**src/rtl/down_counter_timer.sv**
```systemverilog
// Loadable modulo-MOD down counter with a one-cycle borrow pulse.
// Borrow either reloads to MOD-1 and keeps running, or parks the counter in EXPIRED.
module down_counter_timer #(
   parameter int WIDTH = 2,
   parameter int MOD   = 4
) (
   input  logic             clk,
   input  logic             reset,
   input  logic             clear,
   input  logic             load,
   input  logic [WIDTH-1:0] load_val,
   input  logic             auto_reload,
   input  logic             x,
   output logic [WIDTH-1:0] Q,
   output logic             z,
   output logic             busy,
   output logic             expired
);

   typedef enum logic [1:0] {
      IDLE    = 2'b00,
      RUN     = 2'b01,
      EXPIRED = 2'b10
   } stateT;

   localparam logic [WIDTH-1:0] QMAX = WIDTH'(MOD - 1);
   localparam logic [WIDTH-1:0] ONE  = WIDTH'(1);

   stateT            state;
   stateT            stateNext;
   logic [WIDTH-1:0] qNext;
   logic             zNext;
   logic [WIDTH-1:0] loadSat;

   // Start values beyond the modulus clamp to the top count.
   assign loadSat = (load_val > QMAX) ? QMAX : load_val;

   // Next-state, next-count and borrow decode; clear beats load beats x.
   always_comb begin
      stateNext = state;
      qNext     = Q;
      zNext     = 1'b0;
      if (clear) begin
         stateNext = IDLE;
         qNext     = '0;
      end else if (load) begin
         stateNext = RUN;
         qNext     = loadSat;
      end else begin
         case (state)
            IDLE: begin
               stateNext = IDLE;
            end
            RUN: begin
               if (x) begin
                  if (Q == '0) begin
                     zNext = 1'b1;
                     if (auto_reload) begin
                        qNext = QMAX;
                     end else begin
                        stateNext = EXPIRED;
                     end
                  end else begin
                     qNext = Q - ONE;
                  end
               end
            end
            EXPIRED: begin
               stateNext = EXPIRED;
            end
            default: begin
               stateNext = IDLE;
            end
         endcase
      end
   end

   // State, count and borrow registers; reset aborts everything at once.
   always_ff @(posedge clk or negedge reset) begin
      if (!reset) begin
         state <= IDLE;
         Q     <= '0;
         z     <= 1'b0;
      end else begin
         state <= stateNext;
         Q     <= qNext;
         z     <= zNext;
      end
   end

   assign busy    = (state == RUN);
   assign expired = (state == EXPIRED);

endmodule

```
**config.mk**
```make
export PLATFORM = ihp-sg13g2
export DESIGN_NAME = down_counter_timer
export DESIGN_NICKNAME = d
export VERILOG_FILES = /design/src/rtl/down_counter_timer.sv
export SDC_FILE = /design/constraint.sdc
export NUM_CORES = 1
export LEC_CHECK = 0
export ABC_AREA = 1
export BUFFER_PORTS_ARGS = -buffer_cell sg13g2_buf_2
export CAP_MARGIN = 20
export CORE_AREA = 18 18 81 84
export CTS_CLUSTER_DIAMETER = 80
export DETAILED_ROUTE_END_ITERATION = 8
export DIE_AREA = 0 0 99 102
export GPL_TIMING_DRIVEN = 0
export SLEW_MARGIN = 10
export SYNTH_ARGS = -nofsm -noshare
export SYNTH_HDL_FRONTEND = slang
export SYNTH_SLANG_ARGS = --single-unit
```
**constraint.sdc**
```tcl
create_clock -name clk -period 1.08 [get_ports clk]
set_input_delay 0.054 -clock clk [delete_from_list [all_inputs] [get_ports clk]]
set_output_delay 0.054 -clock clk [all_outputs]
set_load 0.02 [all_outputs]
```
==> flow_metrics.tcl, run 1 <==
set metrics [dict create \
    status "completed" \
    grt_pass1_vias 284 \
    clk_pin_slew_ns 0.04 \
    rows 17 \
    grt_pass1_wl_mm 1.68 \
    n_fill_cell 311 \
    worst_pin_slew_ns 0.137 \
    pin_count 13 \
    required_ns 1.11 \
    netlist_area_um2 528 \
    synthTopCellsByArea "dfrbpq_1, nand2_1, nand3_1, o21ai_1, nor2_2" \
    fmax_mhz 1340 \
    netlist.area_leader.share_pct 46.4 \
    coreArea_um2 4010 \
    routabilityCongestion 0.483 \
    min_period_over_period_pct 69.2 \
    antenna_found_initial 0 \
    p_leak_uw 0.208 \
    finalSetupViolCount 0 \
    post-synth-top-area-cell "dfrbpq_1" \
    die_w_um 99 \
    end_kind "flip-flop" \
    wl_per_cell_um 19.9 \
    post_cts.repair.setup_buffers 0 \
    critPathKind "flip-flop to flip-flop" \
    synth_seq_cells 5 \
    drt_wl_total_mm 1.08 \
    ant_nets 0 \
    ctsResizeCount 0 \
    grt.total_usage_pct 1.67 \
    worst_ir_drop_vdd_uv 1250 \
    start_util_pct 13.2 \
    syn_nets 46 \
    tns_ns 0 \
    fin_skew_ns 0.00234 \
    overflow 0 \
    path_max_fanout 5 \
    fin_nets 63 \
    drive_gt1_share_pct 42.6 \
    diodes 0 \
    yosysUniqueCellTypes 13 \
    drt-pass1-iter-count 4 \
    grt_max_degree 7 \
    cp-start-kind "flip-flop" \
    hold_buffers 0 \
    die_y_um 102 \
    yosysSeqAreaShare_pct 46.4 \
    min_period_ns 0.748 \
    finalHoldViolCount 0 \
    port_buffers 12 \
    clkSinkCount 5 \
    vias_per_cell 5.22 \
    die-area_um2 10100 \
    synth_warnings 1 \
    cts_buffers 3 \
    hp-class "input port to flip-flop" \
    vias 282 \
    drtIter0Drc 14 \
    regArea_um2 245 \
    root_buffer "buf_2" \
    drc 0 \
    multi_input_area_um2 247 \
    drv_fanout 0 \
    slew_violations 0 \
    maxCapViolations 0 \
    synthCells 38 \
    post_synth.cell_area_avg_um2 13.9 \
    p_per_area_nw_per_um2 667 \
    insertion_delay_ns 0.14 \
    min_path_cells 2 \
    cts_tree "done" \
    cp.arrival_ns 0.78 \
    dp.final_hpwl_um 937 \
    cts_max_level 1 \
    slew_headroom_pct 94.6 \
    cts_max_path_buffers 2 \
    rsz0062_at_grt "false" \
    nWellTaps 0 \
    area_growth_pct 26.8 \
    whs_ns 0.0714 \
    rr_worst_depth 5 \
]
==> routing by layer <==
layer	up-vias	global-route usage (%)	wire length (um)
Metal2	121	3.67	499
Metal3	7	3.05	549
Metal1	154	-	-
Metal4	0	0	26
Metal5	-	0	0
==> where the power goes <==
group | total [uW] | switching, uW | internal, uW
Combinational | 68.2 | 38.3 | 29.9
Sequential | 276 | 9.59 | 267
Clock | 102 | 44.5 | 57.1
Total | 446 | 92.4 | 354
==> placed cells by master (no fill, tap or decap) <==
cell type / n
nor2_2: 3
buf_2: 15
inv_2: 2
nand2b_1: 2
dfrbpq_1: 5
nand3_1: 4
nor2b_2: 1
xnor2_1: 1
inv_1: 5
nor2_1: 1
nand2_1: 8
nor3_1: 1
nand2_2: 2
o21ai_1: 4
==> stage by stage <==
step                setup WS, ns  utilization (%)  cell area, um^2  total power (uW)  instances
finish                     0.332             16.7              670               446         54
detailed placement         0.345             15.9              637               349         50
CTS                        0.335             16.7              670               452         54
global placement           0.374             15.9              637               347         50
global route               0.267             16.7              670               469         54
floorplan                  0.375                -              528               318         38
==> Yosys cell counts (all sizes together) <==
cell type  number
nand3           4
o21ai           4
nand2b          2
nor2            4
nor2b           1
inv             6
nand2          10
xnor2           1
dfrbpq          5
nor3            1
==> cell families after synthesis <==
group	Yosys count	synth area share (%)
and+or+nand+nor	22	37.1
buffers and inverters	6	6.87
DFF	5	46.4
AOI/OAI and AO/OA	4	6.87
xor gates and xnor gates	1	2.75
==> state kept, by name (all words and copies together) (netlist names) <==
signal	flops
state	2
Q	2
z	1
==> critical path: stages (launching register included) <==
cell      delay (ns)
dfrbpq_1        0.23
nor2_2          0.09
nand2_1         0.07
o21ai_1         0.14
nand2b_1        0.08
inv_1           0.03
==> cell type report <==
cell class	count	share of cell area, %
Multi-Input combinational cell	27	36.9
Sequential cell	5	36.6
Timing Repair Buffer	12	16.3
Inverter	6	5.42
Clock buffer	3	4.07
Clock inverter	1	0.813
==> final timing paths <==
kind	from	to	slack [ns]
setup / recovery	Q[0]	state[1]	0.33
min in group asynchronous	reset	state[1]	0.12
hold reg to reg	state[0]	z	0.33
setup reg to reg	Q[0]	state[1]	0.33
hold / removal	clear	state[0]	0.07
max in group asynchronous	reset	Q[0]	0.94
No activity file was read; power rests on OpenSTA's default activity.
==> inputs of run 2 (changes only) <==
--- a/config.mk
+++ b/config.mk
@@ -5,7 +5,7 @@
 export SDC_FILE = /design/constraint.sdc
 export NUM_CORES = 1
 export LEC_CHECK = 0
-export ABC_AREA = 1
+export ABC_AREA = 0
 export BUFFER_PORTS_ARGS = -buffer_cell sg13g2_buf_2
 export CAP_MARGIN = 20
 export CORE_AREA = 18 18 81 84
==> constraint.sdc (replaced) <==
create_clock -name clk -period 0.8 [get_ports clk]
set_input_delay 0.04 -clock clk [delete_from_list [all_inputs] [get_ports clk]]
set_output_delay 0.04 -clock clk [all_outputs]
set_load 0.02 [all_outputs]
==> flow_metrics.tcl, run 2 <==
set metrics [dict create \
    status "completed" \
    pin_count 13 \
    synth_seq_cells 5 \
    synth_comb_area_leader "simple AND/OR/NAND/NOR gates" \
    synthCells 26 \
    whs_ns 0.0545 \
    layout_common_cells "buf_2, dfrbpq_1, buf_1" \
    p_clk_share_pct 24.1 \
    final_common_cell "buf_2" \
    cp-start-kind "flip-flop" \
    critPathKind "flip-flop to flip-flop" \
    synth-simple-area-share_pct 30.7 \
    port_buffers 12 \
    min_to "state[1]" \
    r2r_slack_ns 0.02 \
    cts_tree "done" \
    root_buffer "buf_2" \
    critPathSlowestCell "dfrbpq_1" \
    finalSetupViolCount 0 \
    fin_skew_ns 0.00149 \
    post-synth-top-area-cell "dfrbpq_1" \
    yosysSeqAreaShare_pct 55.3 \
    p_sw_uw 104 \
    path_max_fanout 3 \
    die_y_um 102 \
    totalPowerFinal_uw 570 \
    vias_per_cell 5.02 \
    final_cell_area_um2 651 \
    cts_max_path_buffers 2 \
    critical_path.top_delay_family "simple AND/OR/NAND/NOR gates" \
    pre_cts_slack_ns -0.0105 \
    rr_startpoint "state[0]" \
    coreArea_um2 4010 \
    grt_pass1_vias 260 \
    n_fill_cell 308 \
    synth_xor_area_share_pct 0 \
    rows 17 \
    grt_pass1_wl_mm 1.66 \
    start_util_pct 11.0 \
    diodes 0 \
    fin_nets 57 \
    worst_pin_slew_ns 0.124 \
    dp.final_hpwl_um 837 \
    synth_mux_area_share_pct 0 \
    holdCritStartpoint "clear" \
    internal-power_uw 465 \
    die-area_um2 10100 \
    vias 241 \
    synth_warnings 1 \
    grt.total_usage_pct 1.67 \
    synth_compound_area_share_pct 12.7 \
    reg_top3 "Q: 2 flops, state: 2 flops, z: 1 flops" \
    syn_nets 34 \
    hp-class "input port to flip-flop" \
    p_leak_uw 0.210 \
    yosysUniqueCellTypes 13 \
    synth_common_cells "dfrbpq_1, a21oi_1, nand2_1, nor2b_1" \
    ys.flop_type "dfrbpq_1" \
    cts_max_level 1 \
    routabilityCongestion 0.485 \
    dpl_cell_area_um2 552 \
    rsz0062_at_grt "true" \
    min_period_ns 0.779 \
    worst_ir_drop_vdd_uv 4180 \
    path_cells "nor2b_2 > and2_2 > nand3b_1 > a221oi_1" \
    synthTopCellsByArea "dfrbpq_1, a221oi_1, a21oi_1, nor2b_1, nand2_1" \
    drc 0 \
    netlist_area_um2 443 \
    antenna_found_initial 0 \
    die_w_um 99 \
    clk_pin_slew_ns 0.04 \
    clkSinkCount 5 \
    post_synth.cell_area_avg_um2 17.0 \
    drt-pass1-iter-count 4 \
    end_kind "flip-flop" \
    finalHoldViolCount 0 \
    area_growth_pct 47.1 \
    cp_slowest_stage_delay_ns 0.18 \
    grt_max_degree 8 \
    synthMostInstantiatedCell "dfrbpq_1" \
    drtIter0Drc 23 \
    maxCapViolations 0 \
    min_period_over_period_pct 97.4 \
    min_path_cells 2 \
    swShare_pct 18.3 \
    p_per_area_nw_per_um2 874 \
    rr_worst_depth 4 \
    netlist.area_leader.share_pct 55.3 \
    nWellTaps 0 \
    regToRegEndpoint "Q[1]" \
    slew_headroom_pct 95.1 \
    drive_gt1_share_pct 45.8 \
    insertion_delay_ns 0.14 \
    setup_slack_ns 0.0210 \
    p_seq_share_pct 62.7 \
    fmax_mhz 1280 \
    overflow 0 \
    required_ns 0.81 \
    cp.arrival_ns 0.78 \
    drt_wl_total_mm 1.09 \
    cp.buffers_inverters 0 \
    ant_nets 0 \
    drv_fanout 0 \
    cts_buffers 3 \
    power_frac_comb_pct 13.2 \
    slew_violations 0 \
    wl_per_cell_um 22.8 \
]
## run 2: cell count changes after synthesis, sizes merged, moves of 2 or more
| cell | delta |
|---|---|
| nand2b | -2 |
| nor2 | -2 |
| a221oi | +2 |
| nor2b | +3 |
| a21oi | +3 |
| o21ai | -4 |
| nand3 | -4 |
| inv | -5 |
| nand2 | -7 |
## run 2: final cells by class
cell class,count,area [um^2],area share [%]
Clock inverter,1,5.44,0.836
Timing Repair Buffer,18,154,23.7
Sequential cell,5,245,37.6
Inverter,1,5.44,0.836
Multi-Input combinational cell,20,214,32.9
Clock buffer,3,27.2,4.18
## run 2: timing repair
item / 4_1_cts / 5_1_grt
setup buffers: 2 / 4
endpoints found under the setup margin: 2 / 3
gates resized for setup: 0 / 5
hold buffers: 0 / 0
pin swaps: 0 / 7
## run 2: power groups by stage
stage	Combinational (uW)	Clock, uW	Sequential (uW)
6_report	75.3	137	357
5_1_grt	83.1	161	358
4_1_cts	66.3	141	357
3_5_place_dp	62.2	0	360
3_3_place_gp	60.8	0	360
2_1_floorplan	25.8	0	364
## run 2: per-stage QoR
stage	instances	setup TNS, ns	utilization (%)
after detailed placement	38	-0.0105	13.8
after global routing	48	-0.115	16.2
after floorplan	26	-0.00793	-
final	48	0	16.2
after global placement	38	0	13.8
after CTS	44	0	15.0
## run 2: worst max path at each step
stage / from / end / slack [ns] / cells past startpoint
finish: state[0] / Q[1] / 0.02 / 4
global route: state[0] / Q[1] / -0.06 / 4
detailed placement: state[0] / Q[1] / -0.01 / 4
global placement: state[0] / Q[1] / 0.004 / 4
CTS: Q[0] / Q[1] / 0.008 / 4
floorplan: state[0] / Q[1] / -0.008 / 4
## run 2: routing by layer
layer	track usage (%)	vias to the layer above	wire (um)
Metal1	-	139	-
Metal2	3.53	100	526
Metal3	3.16	2	560
Metal4	0	0	5
Metal5	0	-	0
## run 2: cell families (layout without fill, tap and decap cells)
group                  count (synthesis)  count (layout)
flip-flops                             5               5
AND/OR/NAND/NOR                       15              15
buffers and inverters                  1              23
AO/OA/AOI/OAI                          5               5
==> inputs of run 3 (changes only) <==
--- a/config.mk
+++ b/config.mk
@@ -8,11 +8,15 @@
 export ABC_AREA = 0
 export BUFFER_PORTS_ARGS = -buffer_cell sg13g2_buf_2
 export CAP_MARGIN = 20
+export CELL_PAD_IN_SITES_DETAIL_PLACEMENT = 1
+export CELL_PAD_IN_SITES_GLOBAL_PLACEMENT = 1
 export CORE_AREA = 18 18 81 84
 export CTS_CLUSTER_DIAMETER = 80
 export DETAILED_ROUTE_END_ITERATION = 8
 export DIE_AREA = 0 0 99 102
 export GPL_TIMING_DRIVEN = 0
+export HOLD_SLACK_MARGIN = 0.06
+export PLACE_DENSITY_LB_ADDON = 0.1
 export SLEW_MARGIN = 10
 export SYNTH_ARGS = -nofsm -noshare
 export SYNTH_HDL_FRONTEND = slang
==> constraint.sdc (replaced) <==
create_clock -name clk -period 0.8 [get_ports clk]
set_input_delay 0.04 -clock clk [delete_from_list [all_inputs] [get_ports clk]]
set_output_delay 0.04 -clock clk [all_outputs]
set_load 0.01 [all_outputs]
==> flow_metrics.tcl, run 3 (same netlist as run 2, synthesis figures left out) <==
set metrics [dict create \
    vias_per_cell 5.16 \
    routabilityCongestion 0.495 \
    insertion_delay_ns 0.14 \
    drive_gt1_share_pct 45.5 \
    drtIter0Drc 4 \
    fin_nets 53 \
    fin_skew_ns 0.00182 \
    start_util_pct 11.0 \
    slew_headroom_pct 93.4 \
    p_leak_uw 0.209 \
    pin_count 13 \
    min_period_ns 0.784 \
    area_growth_pct 40.6 \
    cp-start-kind "flip-flop" \
    path_cells "nor2b_2 > and2_2 > nand3b_1 > a221oi_1" \
    n_fill_cell 319 \
    cp.arrival_ns 0.79 \
    clkSinkCount 5 \
    path_max_fanout 3 \
    overflow 0 \
    drt_wl_total_mm 1.17 \
    clk_pin_slew_ns 0.04 \
    setup_slack_ns 0.0164 \
    wl_metal2_um 681 \
    final_cell_area_um2 622 \
    slew_violations 0 \
    worst_pin_slew_ns 0.166 \
    critPathSlowestCell "dfrbpq_1" \
    critPathKind "flip-flop to flip-flop" \
    finalHoldViolCount 0 \
    diodes 0 \
    status "completed" \
    end_kind "flip-flop" \
    totalPowerFinal_uw 561 \
    dp_cells 38 \
    required_ns 0.80 \
    vias 227 \
    nWellTaps 0 \
    cts_buffers 3 \
    dpl_cell_area_um2 552 \
    min_period_over_period_pct 98.0 \
    drt-pass1-iter-count 2 \
    rows 17 \
    cts_max_level 1 \
    wl_per_cell_um 26.5 \
    grt_pass1_wl_mm 1.86 \
    grt_max_degree 8 \
    grt.total_usage_pct 1.84 \
    p_per_area_nw_per_um2 902 \
    ant_nets 0 \
    rsz0062_at_grt "true" \
    die_w_um 99 \
    layout_common_cells "buf_2, dfrbpq_1, nand2_1, a21oi_1" \
    cts_tree "done" \
    utilization_pct 15.5 \
    fmax_mhz 1280 \
    drc 0 \
    dp.final_hpwl_um 965 \
    hp-class "input port to flip-flop" \
    critical_path.top_delay_family "simple AND/OR/NAND/NOR gates" \
    worst_ir_drop_vdd_uv 2320 \
    cp_slowest_stage_delay_ns 0.18 \
    finalSetupViolCount 0 \
    die_y_um 102 \
    coreArea_um2 4010 \
    pre_cts_slack_ns -0.0334 \
    metal4WireLength_um 0 \
    die-area_um2 10100 \
    cts_max_path_buffers 2 \
    drv_fanout 0 \
    cp.buffers_inverters 0 \
    reg_top3 "Q: 2 flops, state: 2 flops, z: 1 flops" \
    maxCapViolations 0 \
    wl_metal3_um 487 \
    final_common_cell "buf_2" \
    grt_pass1_vias 277 \
    root_buffer "buf_2" \
    antenna_found_initial 0 \
    stdcell_count 44 \
    port_buffers 12 \
]
==> run 3: cell count changes in the layout (fill, tap and decap cells not counted) <==
| cell | previous run | this run |
|---|---|---|
| nand2_2 | 1 | 0 |
| nand2_1 | 2 | 3 |
| a21oi_1 | 2 | 3 |
| dlygate4sd3_1 | 0 | 1 |
| a21oi_2 | 1 | 0 |
| buf_1 | 5 | 0 |
==> run 3: layout make-up <==
type,instances,area [um^2],area share (%)
clock buffer,3,27.2,4.37
multi-input combinational,20,205,32.9
clock inverter,1,5.44,0.875
sequential,5,245,39.4
timing repair buffer,14,134,21.6
inverter,1,5.44,0.875
==> run 3: through the flow <==
step | hold WS, ns | setup TNS [ns]
3_3_place_gp | 0.199 | -0.0899
2_1_floorplan | 0.0958 | 0
3_5_place_dp | 0.196 | -0.0659
4_1_cts | 0.0781 | -0.0118
6_report | 0.0827 | 0
5_1_grt | 0.0828 | -0.0864
==> run 3: timing repair <==
action                                  in CTS  in global routing
setup buffers                                1                  0
pin swaps                                    1                  0
endpoints found under the hold margin        4                  0
endpoints found under the setup margin       3                  4
resized for setup                            1                  2
hold buffers                                 1                  0
==> run 3: worst reg2reg max path: stages (launching register included) <==
cell      delay (ns)
dfrbpq_1        0.18
nor2b_2         0.12
and2_2          0.13
nand3b_1        0.09
a221oi_1        0.12
==> run 3: path summary, 6_finish.rpt <==
| check | from | to | slack, ns | depth (start not counted) |
|---|---|---|---|---|
| max in group asynchronous | reset | state[0] | 0.67 | 1 |
| min reg2reg | Q[1] | z | 0.33 | 1 |
| max reg2reg | state[0] | Q[1] | 0.02 | 4 |
| min | load | z | 0.08 | 2 |
| max | state[0] | Q[1] | 0.02 | 4 |
| min in group asynchronous | reset | z | 0.11 | 1 |
==> run 3: report_power, final <==
group / switching (uW) / internal (uW) / total [uW]
Clock: 60.9 / 77.2 / 138
Sequential: 6.46 / 351 / 357
Combinational: 30.6 / 34.8 / 65.5
==> run 3: per-layer routing <==
metal / GRT usage, % / part of all wire [%] / up-vias
Metal3: 2.75 / 42 / 0
Metal5: 0 / 0 / -
Metal2: 4.80 / 58 / 96
Metal1: - / - / 131
Metal4: 0 / 0 / 0
